--- src/rtl/spi_seq_pkg.sv ---
// Shared constants for the SPI transfer sequencer: FSM encodings and byte width.
package spi_seq_pkg;

    localparam int BYTE_W = 8;

    localparam logic [2:0] ST_IDLE  = 3'd0;
    localparam logic [2:0] ST_LOAD  = 3'd1;
    localparam logic [2:0] ST_START = 3'd2;
    localparam logic [2:0] ST_WAIT  = 3'd3;
    localparam logic [2:0] ST_CAPT  = 3'd4;

endpackage

--- src/rtl/sync_fifo.sv ---
// Single-clock show-ahead FIFO with full/empty flags and an occupancy count.
// A push on a full FIFO is accepted only when a pop happens in the same cycle;
// a pop on an empty FIFO is ignored.
module sync_fifo #(
    parameter int WIDTH = 8,
    parameter int DEPTH = 8,
    parameter int CNT_W = $clog2(DEPTH) + 1
) (
    input  logic             clk,
    input  logic             rst,
    input  logic             wr_en,
    input  logic [WIDTH-1:0] wr_data,
    input  logic             rd_en,
    output logic [WIDTH-1:0] rd_data,
    output logic             full,
    output logic             empty,
    output logic [CNT_W-1:0] count
);

    localparam int PTR_W = $clog2(DEPTH);

    logic [WIDTH-1:0] mem_q [DEPTH];
    logic [PTR_W-1:0] wr_ptr_q, wr_ptr_d;
    logic [PTR_W-1:0] rd_ptr_q, rd_ptr_d;
    logic [CNT_W-1:0] count_q, count_d;
    logic             wr_ok;
    logic             rd_ok;

    assign full    = (count_q == CNT_W'(DEPTH));
    assign empty   = (count_q == '0);
    assign count   = count_q;
    assign rd_data = mem_q[rd_ptr_q];

    assign rd_ok = rd_en & ~empty;
    assign wr_ok = wr_en & (~full | rd_ok);

    // Next pointer and occupancy values; pointers wrap naturally (DEPTH is a power of 2).
    always_comb begin
        wr_ptr_d = wr_ptr_q;
        rd_ptr_d = rd_ptr_q;
        count_d  = count_q;
        if (wr_ok) wr_ptr_d = wr_ptr_q + 1'b1;
        if (rd_ok) rd_ptr_d = rd_ptr_q + 1'b1;
        case ({wr_ok, rd_ok})
            2'b10:   count_d = count_q + 1'b1;
            2'b01:   count_d = count_q - 1'b1;
            default: count_d = count_q;
        endcase
    end

    // Pointer and counter registers with synchronous reset.
    always_ff @(posedge clk) begin
        if (rst) begin
            wr_ptr_q <= '0;
            rd_ptr_q <= '0;
            count_q  <= '0;
        end else begin
            wr_ptr_q <= wr_ptr_d;
            rd_ptr_q <= rd_ptr_d;
            count_q  <= count_d;
        end
    end

    // Storage array; contents need no reset because empty guards the read side.
    always_ff @(posedge clk) begin
        if (wr_ok) mem_q[wr_ptr_q] <= wr_data;
    end

endmodule

--- src/rtl/spi_xfer_sequencer.sv ---
// Burst sequencer in front of SPI_TOP: feeds bytes from a TX FIFO one at a time,
// waits for the SPIF rising edge as completion, and stores each received byte in
// an RX FIFO. dbg_state exposes the FSM state for observation.
module spi_xfer_sequencer
    import spi_seq_pkg::*;
#(
    parameter int DEPTH = 8,
    parameter int CNT_W = 4
) (
    input  logic              clk,
    input  logic              rst,
    input  logic              tx_wr_en,
    input  logic [BYTE_W-1:0] tx_wr_data,
    output logic              tx_full,
    output logic [CNT_W-1:0]  tx_count,
    input  logic              rx_rd_en,
    output logic [BYTE_W-1:0] rx_rd_data,
    output logic              rx_empty,
    output logic              rx_overflow,
    output logic [BYTE_W-1:0] spi_data,
    output logic              spi_spe,
    input  logic              spi_spif,
    input  logic [BYTE_W-1:0] spi_rx_byte,
    output logic              busy,
    output logic [2:0]        dbg_state
);

    logic [2:0]        state_q, state_d;
    logic [BYTE_W-1:0] spi_data_q, spi_data_d;
    logic              spi_spe_q, spi_spe_d;
    logic              rx_overflow_q, rx_overflow_d;
    logic              spif_q;
    logic              spif_rise;

    logic              tx_pop;
    logic              tx_empty;
    logic [BYTE_W-1:0] tx_head;
    logic              rx_push;
    logic              rx_full;
    logic [CNT_W-1:0]  rx_count_unused;

    sync_fifo #(.WIDTH(BYTE_W), .DEPTH(DEPTH), .CNT_W(CNT_W)) u_tx_fifo (
        .clk     (clk),
        .rst     (rst),
        .wr_en   (tx_wr_en),
        .wr_data (tx_wr_data),
        .rd_en   (tx_pop),
        .rd_data (tx_head),
        .full    (tx_full),
        .empty   (tx_empty),
        .count   (tx_count)
    );

    sync_fifo #(.WIDTH(BYTE_W), .DEPTH(DEPTH), .CNT_W(CNT_W)) u_rx_fifo (
        .clk     (clk),
        .rst     (rst),
        .wr_en   (rx_push),
        .wr_data (spi_rx_byte),
        .rd_en   (rx_rd_en),
        .rd_data (rx_rd_data),
        .full    (rx_full),
        .empty   (rx_empty),
        .count   (rx_count_unused)
    );

    // Only a low-to-high transition of SPIF marks a completed byte, so a level
    // left high from an earlier transfer never completes the current one.
    assign spif_rise = spi_spif & ~spif_q;

    assign spi_data    = spi_data_q;
    assign spi_spe     = spi_spe_q;
    assign rx_overflow = rx_overflow_q;
    assign busy        = (state_q != ST_IDLE);
    assign dbg_state   = state_q;

    // Transfer FSM: next state, output register values and FIFO strobes.
    always_comb begin
        state_d       = state_q;
        spi_data_d    = spi_data_q;
        spi_spe_d     = spi_spe_q;
        rx_overflow_d = rx_overflow_q;
        tx_pop        = 1'b0;
        rx_push       = 1'b0;
        case (state_q)
            ST_IDLE: begin
                spi_spe_d = 1'b0;
                if (!tx_empty) state_d = ST_LOAD;
            end
            ST_LOAD: begin
                spi_data_d = tx_head;
                tx_pop     = 1'b1;
                state_d    = ST_START;
            end
            ST_START: begin
                spi_spe_d = 1'b1;
                state_d   = ST_WAIT;
            end
            ST_WAIT: begin
                if (spif_rise) state_d = ST_CAPT;
            end
            ST_CAPT: begin
                rx_push = 1'b1;
                // A same-cycle host pop frees a slot, so only flag a true drop.
                if (rx_full && !rx_rd_en) rx_overflow_d = 1'b1;
                if (!tx_empty) begin
                    state_d = ST_LOAD;
                end else begin
                    state_d   = ST_IDLE;
                    spi_spe_d = 1'b0;
                end
            end
            default: begin
                state_d   = ST_IDLE;
                spi_spe_d = 1'b0;
            end
        endcase
    end

    // State and output registers; reset discards any in-flight byte.
    always_ff @(posedge clk) begin
        if (rst) begin
            state_q       <= ST_IDLE;
            spi_data_q    <= '0;
            spi_spe_q     <= 1'b0;
            rx_overflow_q <= 1'b0;
            spif_q        <= 1'b0;
        end else begin
            state_q       <= state_d;
            spi_data_q    <= spi_data_d;
            spi_spe_q     <= spi_spe_d;
            rx_overflow_q <= rx_overflow_d;
            spif_q        <= spi_spif;
        end
    end

endmodule
--- config.mk ---
export PLATFORM = asap7
export DESIGN_NAME = spi_xfer_sequencer
export DESIGN_NICKNAME = d
export VERILOG_FILES = /design/src/rtl/spi_seq_pkg.sv /design/src/rtl/sync_fifo.sv /design/src/rtl/spi_xfer_sequencer.sv
export SDC_FILE = /design/constraint.sdc
export NUM_CORES = 1
export LEC_CHECK = 0
export ABC_AREA = 1
export BUFFER_PORTS_ARGS = -buffer_cell BUFx2_ASAP7_75t_R
export CAP_MARGIN = 25
export CELL_PAD_IN_SITES_DETAIL_PLACEMENT = 0
export CELL_PAD_IN_SITES_GLOBAL_PLACEMENT = 1
export CORE_ASPECT_RATIO = 1.1
export CORE_MARGIN = 1.2
export CORE_UTILIZATION = 50
export CORNER = BC
export CTS_CLUSTER_SIZE = 28
export DETAILED_ROUTE_END_ITERATION = 8
export GPL_TIMING_DRIVEN = 0
export PLACE_DENSITY = 0.82
export SETUP_SLACK_MARGIN = 40.0
export SLEW_MARGIN = 20
export SYNTH_ARGS = -nofsm -noshare
export SYNTH_HDL_FRONTEND = slang
export SYNTH_SLANG_ARGS = --single-unit
--- constraint.sdc ---
# times in ps, capacitances in fF
create_clock -name clk -period 480 [get_ports clk]
set_clock_uncertainty 15 [all_clocks]
set_input_delay 24 -clock clk [delete_from_list [all_inputs] [get_ports clk]]
set_output_delay 24 -clock clk [all_outputs]
set_load 1 [all_outputs]
==> summary.txt, run 1 <==
Logic synthesis
  • Most common cell in the netlist: DFFHQNx1
  • Post-synthesis register bit count: approximately 170
  • Number of distinct library cells after synthesis: 33
  • Post-synth top area share: about two fifths
  • Area leader, netlist: DFFHQNx1
  • Synthesized area per cell: between 0.1 and 0.15 um2
  • Synthesized area: 115 um2
  • Cells after Synth: between 800 and 900
  • Top post-synthesis cells by area: DFFHQNx1, AOI21x1, NOR2x1
  • Post-synthesis async set-or-reset flop share: 0%
  • Sequential-to-total area share from yosys stat: between 40% and 50%
  • Post-synth top cells: DFFHQNx1, NOR2x1, AO21x1
  • Ys flop type: DFFHQNx1
  • Mapped Nets: 896
  • Warnings, synthesis: 1

Pwr
  • Power density over the cells: ~14000 nW/um2
  • Switching part of the total power: approximately a third
  • Clk network pwr share: between 30% and 40%
  • VDD IR max: around 4500 uV
  • Sw power: ~620 uW
  • Reg power frac: between 30% and 40%
  • Combinational share of power: between 30% and 40%
  • Internal power: ~1.3 mW
  • Pleak: between 90 and 100 nW

Routing
  • M4 wire length: a little over 100 um
  • Total number of vias: about 7600
  • M3 routed WL: 1.21 mm
  • Routed wire per std cell: 1.96 um
  • Post-route ant nets: 0
  • WL M2: between 800 and 900 um
  • Drt first pass iters: 2
  • DR DRC count: 0
  • Routed vias/inst: between 6 and 7
  • Routed WL: 2.23 mm
  • DRT iter0 DRCs: 82

Clock network
  • H-tree levels: 4
  • Num CTS Buffers: 17
  • Clock sink count: around 170
  • Hold_buf cts: 77
  • Clock latency on the worst-skew pair: 65 ps
  • Root Driver: BUFx4
  • Clock Tree Buf Depth: 2
  • Postcts setup bufs: 0
  • # resized after CTS: 0
  • TritonCTS clock tree: done
  • Clk pin slew, worst setup/hold paths: around 13 ps

Global route
  • Pin count of the biggest net entering global routing: 17
  • Global-route wire length before repair: approximately 3.6 mm
  • Overflow after GRT: 0
  • Total track usage: 9.08%
  • Vias in the first global route: 7239

Layout
  • # nets final: between 1000 and 1500
  • Share of layout cells above drive strength 1: between 20 and 30%
  • Diodes inserted: 0
  • Filler cells: 1251
  • P&R area growth vs syn: 16.3%

STA
  • RSZ-0062 raised after global routing: no
  • Final Setup Violations: 0
  • Post-Route Setup TNS: 0 ps
  • Hold_ws: ~2.2 ps
  • Min Tclk post-route: 287 ps
  • FMAX: approximately 3.5 GHz
  • Max Transition Viols Final: 0
  • Slew headroom: 72.7%
  • Worst Tran Pin Value: just under 90 ps
  • Fin crit share: between 50 and 60%
  • Final hold vios: 0

Status
  • Status: completed

Hold path
  • Worst Hold Class: in2reg

Place
  • Dpl hpwl: about 1.6 mm
  • Port Buffers: 39
  • Global placer's final weighted congestion: ~0.55

Floorplan
  • Die X: about 17 um
  • Rows: 58
  • I/O pin total: slightly below 50
  • Starting Density: between 50% and 60%
  • Die Y: around 18 um
  • Die area: just over 300 um2
  • Core Box Area: between 200 and 250 um2

Worst setup path
  • Critical R2R Capture: u_rx_fifo.mem_q[0][5]$_DFFE_PP_
  • Critical R2R Launch: dbg_state[1]$_SDFFE_PP0P_
  • Crit path required time: around 440 ps
  • Cells on worst reg2reg path: 9
  • Worst Path Arrival: between 200 and 250 ps
  • Worst Setup End Kind: primary output
  • End of the critical path: rx_rd_data[5]
  • Type of origin of the critical path: flip-flop
  • Crit-path max FO: 10
  • WS Path Type: reg2out
  • Register-to-register setup slack: around 210 ps

Flow run
  • Max cap viols: 0
[state kept, by name, indices dropped and copies added (netlist names), named ones only]
signal	cells
u_tx_fifo.count	4
dbg_state	3
u_rx_fifo.mem_q	64
rx_overflow	1
u_rx_fifo.rd_ptr_q	3
u_tx_fifo.mem_q	64
spif_q	1
u_tx_fifo.wr_ptr_q	3
u_tx_fifo.rd_ptr_q	3
u_rx_fifo.wr_ptr_q	3
u_rx_fifo.count	4
spi_data	8
spi_spe	1
[worst max-delay path, cell delays in order (launching register included)]
cell	delay, ps
DFFHQNx1	36
BUFx2	22
INVx1	21
BUFx2	28
AO21x1	20
AO21x1	17
AO21x1	17
NAND2x1	10
BUFx2	14
[power by group through the flow]
stage / clock [mW] / combinational, mW / sequential (mW)
6_report: 0.613 / 0.578 / 0.737
5_1_grt: 0.632 / 0.610 / 0.742
4_1_cts: 0.617 / 0.582 / 0.738
3_5_place_dp: 0 / 0.564 / 0.756
3_3_place_gp: 0 / 0.563 / 0.755
2_1_floorplan: 0 / 0.472 / 0.748
[per-stage QoR]
stage | power [mW] | instance area [um2] | util, % | worst slack (ps) | cells
after global placement | 1.32 | 122 | 53.9 | 223 | 1028
after CTS | 1.94 | 134 | 59.5 | 192 | 1137
final | 1.93 | 134 | 59.5 | 193 | 1137
after global routing | 1.98 | 134 | 59.5 | 182 | 1137
after detailed placement | 1.32 | 122 | 53.9 | 222 | 1028
after floorplan | 1.22 | 115 | - | 234 | 873
[metal layers]
layer  GRT usage, %  part of all wire (%)
M2             19.9                    39
M7                0                     0
M3             20.1                    54
M5             1.84                   1.7
M6                0                     0
M4             1.94                   4.5
[worst min path at each step]
stage	from	endpoint	depth (start not counted)
floorplan	spi_spif	spif_q$_SDFF_PP0_	2
global route	tx_wr_en	u_tx_fifo.count[2]$_SDFFE_PP0P_	7
finish	tx_wr_en	u_tx_fifo.count[2]$_SDFFE_PP0P_	7
CTS	tx_wr_en	u_tx_fifo.count[2]$_SDFFE_PP0P_	7
detailed placement	u_tx_fifo.mem_q[0][7]$_DFFE_PP_	u_tx_fifo.mem_q[0][7]$_DFFE_PP_	1
global placement	u_tx_fifo.mem_q[1][1]$_DFFE_PP_	u_tx_fifo.mem_q[1][1]$_DFFE_PP_	1
[layout by cell type (no fill, tap or decap), types with 2 or more instances in the layout]
master / netlist / final
BUFx6f: 4 / 4
AND3x1: 7 / 7
AO21x1: 111 / 111
NOR2x2: 4 / 4
AND2x4: 2 / 2
NOR2x1: 132 / 132
INVx6: 1 / 3
AOI21x1: 107 / 107
BUFx3: 6 / 6
INVx1: 51 / 51
BUFx10: 0 / 16
OAI21x1: 42 / 42
INVx3: 1 / 3
NAND2x2: 15 / 15
BUFx4f: 7 / 8
DFFHQNx1: 165 / 165
NAND3x1: 2 / 2
AND2x2: 10 / 10
FAx1: 2 / 2
BUFx24: 0 / 6
OR3x1: 2 / 2
NAND2x1: 94 / 94
INVx5: 1 / 4
OA21x2: 64 / 64
BUFx2: 33 / 149
[kinds of logic (layout without fill, tap and decap cells)]
group	Yosys count	after routing	share of synthesized area (%)
compound gates	326	326	29.4
xor+xnor	1	1	0.139
fa+ha+maj	2	2	0.354
buf+inv	104	252	5.94
flops	165	165	41.7
simple gates	275	275	22.5
[layout make-up]
class | count | area, um2 | share of cell area [%]
multi-input combinational | 604 | 60.4 | 45.0
sequential | 165 | 48.1 | 35.8
timing repair buffer | 116 | 8.46 | 6.30
clock buffer | 25 | 6.34 | 4.72
buffer | 50 | 4.33 | 3.22
tap | 116 | 3.38 | 2.52
inverter | 54 | 2.52 | 1.88
clock inverter | 7 | 0.685 | 0.510
(Power assumes the default switching activity.)
==> run 2: changes to the inputs <==
Settings changed: CORE_UTILIZATION 50 to 44, PLACE_DENSITY 0.82 to 0.76.
Clock period 480 ps to 250 ps, I/O delays scaled along.
==> run 2 against run 1 <==
Compared with the run above:
- worst hold slack improved by 1.7 ps
- sequential share of layout area is 3.2 points lower
- non-clock buffer count grew 90
- sequential cell count did not move
- sequential power rose by 94%
- global-route usage is 0.38 points lower
- power is 91% higher
- combinational power up 130%
- register-to-register slack lost 180 ps
- critical path depth fell by 2
- utilization is 2.0 points lower
- critical path type unchanged
- largest cell class unchanged
- largest power group unchanged
- highest routed layer unchanged
==> summary.txt, run 2 (synthesis gave the netlist of run 1 again) <==
Routing
  • Routed WL: 2.50 mm (was 2.23 mm)
  • DRT iter0 DRCs: 120 (was 82)
  • Drt first pass iters: 3 (was 2)
  • Total number of vias: 8010 (was 7570)
  • Routed wire per std cell: 2.03 um (was 1.96 um)
  • DR DRC count: 0 (unchanged)
  • Post-route ant nets: 0 (unchanged)
  • Routed vias/inst: 6.49 (was 6.66)

Layout
  • Final Util: 57.4% (was 59.5%)
  • Area of the multi-input gates: 65.1 um2 (was 60.4 um2)
  • Diodes inserted: 0 (unchanged)
  • Most frequent cells in the layout: DFFHQNx1, BUFx2, AO21x1, AOI21x1, NOR2x1 (was DFFHQNx1, BUFx2, NOR2x1, AO21x1, AOI21x1)
  • Leading cell type in the layout, fill and taps excluded: DFFHQNx1 (unchanged)
  • # nets final: 1121 (was 1031)
  • P&R area growth vs syn: 28.2% (was 16.3%)
  • Filler cells: 1373 (was 1251)
  • Storage element area: 48.2 um2 (was 48.1 um2)
  • Post-route insts no fill: 1234 (was 1137)
  • Design area: 148 um2 (was 134 um2)
  • Share of layout cells above drive strength 1: 43.5% (was 29.7%)

STA
  • FMAX: 4.01 GHz
  • Worst Tran Pin Value: 81.6 ps (was 87.4 ps)
  • Min Tclk post-route: approximately 250 ps
  • Max Transition Viols Final: 0 (unchanged)
  • Fin crit share: roughly 100%
  • Final Setup Violations: 0 (unchanged)
  • Slew headroom: 74.5% (was 72.7%)
  • RSZ-0062 raised after global routing: yes (was no)
  • Final hold vios: 0 (unchanged)
  • Hold_ws: 3.96 ps (was 2.22 ps)

Status
  • Status: completed (unchanged)

Pwr
  • VDD IR max: 10100 uV (was 4500 uV)
  • Pleak: 110 nW (was 90.0 nW)
  • Power density over the cells: 24900 nW/um2 (was 14400 nW/um2)
  • Tot Pwr: 3.69 mW (was 1.93 mW)

Worst setup path
  • Type of origin of the critical path: flip-flop (unchanged)
  • Crit-path max FO: 10 (unchanged)
  • Worst Path Arrival: 222 ps (was 248 ps)
  • Critical R2R Capture: u_tx_fifo.count[2]$_SDFFE_PP0P_ (was u_rx_fifo.mem_q[0][5]$_DFFE_PP_)
  • Critical R2R Launch: dbg_state[0]$_SDFFE_PP0P_ (was dbg_state[1]$_SDFFE_PP0P_)
  • Register-to-register setup slack: 31 ps (was 213 ps)
  • Cells on worst reg2reg path: 11 (was 9)
  • Worst Setup End Kind: primary output (unchanged)
  • End of the critical path: rx_rd_data[3] (was rx_rd_data[5])
  • WS Path Type: reg2out (unchanged)
  • Crit path required time: 223 ps (was 441 ps)

Place
  • Placed inst area: 124 um2 (was 122 um2)
  • Global placer's final weighted congestion: 0.541 (was 0.547)
  • Placed insts: 1036 (was 1028)
  • Port Buffers: 39 (unchanged)
  • Dpl hpwl: 1.67 mm (was 1.61 mm)

Hold path
  • Worst Hold Class: in2reg (unchanged)

Floorplan
  • Die Y: 19.4 um (was 18.3 um)
  • Starting Density: 44.8% (was 51.1%)
  • Rows: 62 (was 58)
  • Die area: 346 um2 (was 310 um2)
  • Die X: 17.8 um (was 16.9 um)
  • I/O pin total: 49 (unchanged)
  • Core Box Area: 258 um2 (was 226 um2)

Clock network
  • Num CTS Buffers: 17 (unchanged)
  • H-tree levels: 4 (unchanged)
  • Clock latency on the worst-skew pair: 63 ps (was 65 ps)
  • Clk pin slew, worst setup/hold paths: 13 ps (about the same)
  • Clock sink count: 165 (unchanged)
  • Clock Tree Buf Depth: 2 (unchanged)
  • TritonCTS clock tree: done (unchanged)
  • Root Driver: BUFx4 (unchanged)

Global route
  • Vias in the first global route: 7512 (was 7239)
  • Total track usage: 8.70% (was 9.08%)
  • Global-route wire length before repair: 3.84 mm (was 3.61 mm)
  • Pin count of the biggest net entering global routing: 17 (unchanged)
  • Overflow after GRT: 0 (unchanged)

Flow run
  • Max cap viols: 0 (unchanged)
[run 2: changes by cell type in the layout (fill, tap and decap cells not counted), sizes merged]
| cell | change |
|---|---|
| BUF | +86 |
| INV | +3 |
[run 2: critical path: stages, from the launching register on]
cell and delay (ps):
DFFHQNx2 53, BUFx3 26, AO21x1 19, AO21x1 17, AO21x1 18, NAND2x1 10, BUFx3 13
[run 2: cell type report]
class | count | area share (%)
multi-input cells | 604 | 44.0
flip-flops and latches | 165 | 32.6
well taps | 124 | 2.44
repair buffers | 206 | 12.1
inverters | 54 | 1.80
clock inverters | 10 | 0.552
plain buffers | 50 | 3.53
clock buffers | 21 | 2.97
[run 2: timing repair]
action,4_1_cts,5_1_grt
hold buffers,82,0
pin swaps,33,37
endpoints found under the hold margin,161,0
gates resized for setup,38,82
setup buffers,43,31
setup endpoints to repair,150,108
gates cloned,5,6
[run 2: stage by stage]
stage | setup WS (ps) | TNS, ps
2_1_floorplan | 20.5 | 0
3_3_place_gp | 3.30 | 0
3_5_place_dp | 1.62 | 0
4_1_cts | 1.06 | 0
5_1_grt | -5.71 | -37.9
6_report | 0.702 | 0
[run 2: per-layer routing]
| metal | routed length (um) | vias up | global-route usage, % |
|---|---|---|---|
| M1 | - | 3313 | - |
| M2 | 950 | 4439 | 18.2 |
| M3 | 1410 | 197 | 19.9 |
| M4 | 87 | 61 | 1.59 |
| M5 | 55 | 0 | 1.98 |
| M6 | 0 | 0 | 0 |
| M7 | 0 | - | 0 |
[run 2: where the power goes]
group	switching (mW)	leakage (nW)	internal [mW]
clock	0.407	4.79	0.516
sequential	0.143	23.0	1.28
combinational	0.705	82.5	0.632
[run 2: how the worst min path moves through the flow]
stage / end / slack, ps / start / depth (start not counted)
floorplan: spif_q$_SDFF_PP0_ / -1 / spi_spif / 2
global placement: spif_q$_SDFF_PP0_ / 13 / spi_spif / 3
detailed placement: spif_q$_SDFF_PP0_ / 14 / spi_spif / 3
CTS: u_tx_fifo.count[3]$_SDFFE_PP0P_ / 0.7 / tx_wr_en / 8
global route: u_tx_fifo.count[3]$_SDFFE_PP0P_ / 3 / tx_wr_en / 8
finish: u_tx_fifo.count[3]$_SDFFE_PP0P_ / 4 / tx_wr_en / 8
==> run 3: changes to the inputs <==
Settings changed: SYNTH_HIERARCHICAL set to 1, SYNTH_MINIMUM_KEEP_SIZE set to 0.
==> run 3 against run 2 <==
Compared with the run above:
- the run now ends with negative setup slack unresolved
- highest routed layer unchanged
- combinational power grew 34%
- register-to-register slack lost 13 ps
- synthesized area grew 0.43%
- first-iteration DRC count shrank 40%
==> summary.txt, run 3 <==
Worst setup path
  • WS Path Type: reg2out (unchanged)
  • Crit path cell chain: INVx3 > BUFx6f > AO21x1 > AO21x1 > AO21x1 > NAND2x1 > BUFx3 (was BUFx3 > AO21x1 > AO21x1 > AO21x1 > NAND2x1 > BUFx3)
  • Worst Setup End Kind: primary output (unchanged)
  • Slowest CP cell: DFFHQNx2 (unchanged)
  • Type of origin of the critical path: flip-flop (unchanged)
  • Crit-path max FO: 7 (was 10)
  • Critical R2R Launch: dbg_state[2]$_SDFFE_PP0P_ (was dbg_state[0]$_SDFFE_PP0P_)
  • Crit path required time: 223 ps (about the same)
  • Worst Path Arrival: 223 ps (was 222 ps)
  • CP peak stage delay: 53 ps (about the same)
  • Most common cell on crit path: AO21x1 (unchanged)

Global route
  • Global-route wire length before repair: 3.74 mm (was 3.84 mm)
  • Overflow after GRT: 0 (unchanged)
  • Vias in the first global route: 7678 (was 7512)
  • Total track usage: 8.35% (was 8.70%)
  • Pin count of the biggest net entering global routing: 17 (unchanged)

Logic synthesis
  • Synthesized area per cell: 0.131 um2 (was 0.132 um2)
  • Adder-Cell Fraction of Synth Area: 0.352% (was 0.354%)
  • Sequential-to-total area share from yosys stat: 42.3% (was 41.7%)
  • Xor/xnor share of the synthesized area: 0.277% (was 0.139%)
  • Most common cell in the netlist: DFFHQNx1 (unchanged)
  • Simple-gate share of the synthesized area: 21.5% (was 22.5%)
  • Area leader, netlist: DFFHQNx1 (unchanged)
  • Post-synthesis async set-or-reset flop share: 0% (unchanged)
  • Post-synthesis register bit count: 168 (was 165)
  • Compound-Gate Fraction of Synth Area: 28.8% (was 29.4%)
  • Top post-synthesis cells by area: DFFHQNx1, OA21x2, NAND2x1 (was DFFHQNx1, AOI21x1, NOR2x1)
  • Warnings, synthesis: 34 (was 1)
  • Number of distinct library cells after synthesis: 28 (was 33)
  • Cells after Synth: 884 (was 873)
  • Ys flop type: DFFHQNx1 (unchanged)
  • Synthesized area: 116 um2 (was 115 um2)
  • Post-synth top area share: 42.3% (was 41.7%)
  • Post-synth top cells: DFFHQNx1, NAND2x1, AO21x1 (was DFFHQNx1, NOR2x1, AO21x1)
  • Largest family of logic cells by synthesized area: compound AO/OA/AOI/OAI gates (unchanged)
  • Mapped Nets: 907 (was 896)

Status
  • Failing checks: negative setup slack
  • Status: finished with violations (was completed)

Layout
  • Filler cells: 1368 (was 1373)
  • P&R area growth vs syn: 26.6% (was 28.2%)
  • Share of layout cells above drive strength 1: 47.5% (was 43.5%)
  • # nets final: 1131 (was 1121)
  • Most frequent cells in the layout: DFFHQNx1, AO21x1, BUFx2, OA21x2, NAND2x1 (was DFFHQNx1, BUFx2, AO21x1, AOI21x1, NOR2x1)
  • Design area: 147 um2 (was 148 um2)
  • Leading cell type in the layout, fill and taps excluded: DFFHQNx1 (unchanged)
  • Diodes inserted: 0 (unchanged)

Place
  • Worst slack, placed: -26.4 ps (was 1.62 ps)
  • Placed inst area: 123 um2 (was 124 um2)
  • Global placer's final weighted congestion: 0.538 (was 0.541)
  • Dpl hpwl: 1.59 mm (was 1.67 mm)
  • Port Buffers: 48 (was 39)

Pwr
  • Clk network pwr share: 22.0% (was 25.1%)
  • Sw power: 1.44 mW (was 1.25 mW)
  • Tot Pwr: 4.29 mW (was 3.69 mW)
  • Reg power frac: 36.3% (was 38.7%)
  • Internal power: 2.85 mW (was 2.43 mW)
  • Combinational share of power: 41.6% (was 36.3%)
  • VDD IR max: 11300 uV (was 10100 uV)
  • Pleak: 109 nW (was 110 nW)
  • Power density over the cells: 29200 nW/um2 (was 24900 nW/um2)
  • Switching part of the total power: 33.5% (was 34.0%)

Floorplan
  • Die X: 17.9 um (was 17.8 um)
  • Core Box Area: 258 um2 (unchanged)
  • I/O pin total: 49 (unchanged)
  • Rows: 62 (unchanged)
  • Die Y: 19.4 um (about the same)
  • Die area: 347 um2 (was 346 um2)
  • Starting Density: 45.0% (was 44.8%)

Clock network
  • Clk pin slew, worst setup/hold paths: 15 ps (was 13 ps)
  • H-tree levels: 4 (unchanged)
  • Clock Tree Buf Depth: 2 (unchanged)
  • Root Driver: BUFx4 (unchanged)
  • Num CTS Buffers: 17 (unchanged)
  • Clock sink count: 168 (was 165)
  • TritonCTS clock tree: done (unchanged)
  • Clock latency on the worst-skew pair: 65 ps (was 63 ps)

Hold path
  • Worst Hold Class: in2reg (unchanged)
  • Worst hold start: tx_wr_data[6] (was tx_wr_en)

STA
  • Min Tclk post-route: 250 ps (was 249 ps)
  • Slew headroom: 83.0% (was 74.5%)
  • Max Transition Viols Final: 0 (unchanged)
  • Fin crit share: 100% (was 99.7%)
  • Final Setup Violations: 1 (was 0)
  • Worst Tran Pin Value: 54.5 ps (was 81.6 ps)
  • Post-Route Setup TNS: -0.410 ps (was 0 ps)
  • Setup slack after layout: -0.410 ps (was 0.702 ps)
  • Final hold vios: 0 (unchanged)
  • Hold_ws: 2.74 ps (was 3.96 ps)
  • FMAX: 3.99 GHz (was 4.01 GHz)
  • RSZ-0062 raised after global routing: yes (unchanged)

Routing
  • M3 routed WL: 1.38 mm (was 1.41 mm)
  • Routed wire per std cell: 1.93 um (was 2.03 um)
  • Routed WL: 2.40 mm (was 2.50 mm)
  • Routed vias/inst: 6.39 (was 6.49)
  • Drt first pass iters: 4 (was 3)
  • DRT iter0 DRCs: 72 (was 120)
  • M4 wire length: 76 um (was 87 um)
  • DR DRC count: 0 (unchanged)
  • Post-route ant nets: 0 (unchanged)
  • WL M2: 900 um (was 950 um)
  • Total number of vias: 7951 (was 8010)

Flow run
  • Max cap viols: 0 (unchanged)
[run 3: path summary, 6_finish.rpt]
kind	to	cells past startpoint	slack [ps]
min	u_tx_fifo/mem_q[7][6]$_DFFE_PP_	6	3
max reg2reg	u_tx_fifo/mem_q[0][0]$_DFFE_PP_	12	18
min reg2reg	spi_data[6]$_SDFFE_PP0P_	1	25
max	rx_rd_data[1]	7	-0.4
[run 3: repair_timing]
| item | 4_1_cts | 5_1_grt |
|---|---|---|
| hold buffers | 81 | 0 |
| hold endpoints to repair | 168 | 0 |
| pin swaps | 39 | 31 |
| gates cloned | 7 | 2 |
| setup buffers | 53 | 14 |
| setup endpoints to repair | 161 | 149 |
| resized for setup | 52 | 74 |
[run 3: logic make-up after synthesis]
kind of cell / count (synthesis)
compound gates: 335
flops: 168
xor+xnor: 2
buf+inv: 115
fa+ha+maj: 2
simple gates: 262
[run 3: power by group through the flow]
stage | sequential, mW | combinational, mW | clock [mW]
6_report | 1.56 | 1.79 | 0.945
5_1_grt | 1.57 | 1.86 | 0.982
4_1_cts | 1.54 | 1.66 | 0.953
3_5_place_dp | 1.57 | 1.48 | 0
3_3_place_gp | 1.57 | 1.48 | 0
2_1_floorplan | 1.55 | 1.26 | 0
[run 3: stage by stage]
stage	cells	util, %
after global routing	1244	57.0
after CTS	1228	55.1
final	1244	57.0
after global placement	1056	47.8
after floorplan	884	-
after detailed placement	1056	47.8
[run 3: worst max-delay path: cells and delay by family (launching register included)]
kind	cells	cell delay, ps
buf+inv	3	41
simple gates	1	9
compound gates	3	53
flops	1	53
[run 3: final cells by class]
cell class,count,area [um2],area share [%]
multi-input cells,601,62.3,42.4
flip-flops and latches,168,49.0,33.4
repair buffers,205,17.8,12.2
plain buffers,41,4.81,3.28
clock buffers,24,4.69,3.20
inverters,74,3.79,2.58
well taps,124,3.62,2.46
clock inverters,7,0.656,0.447
[run 3: layer usage]
metal / part of all wire [%] / track usage [%]
M7: 0 / 0
M6: 0 / 0
M2: 38 / 16.4
M3: 57 / 19.8
M5: 1.9 / 1.94
M4: 3.2 / 1.78
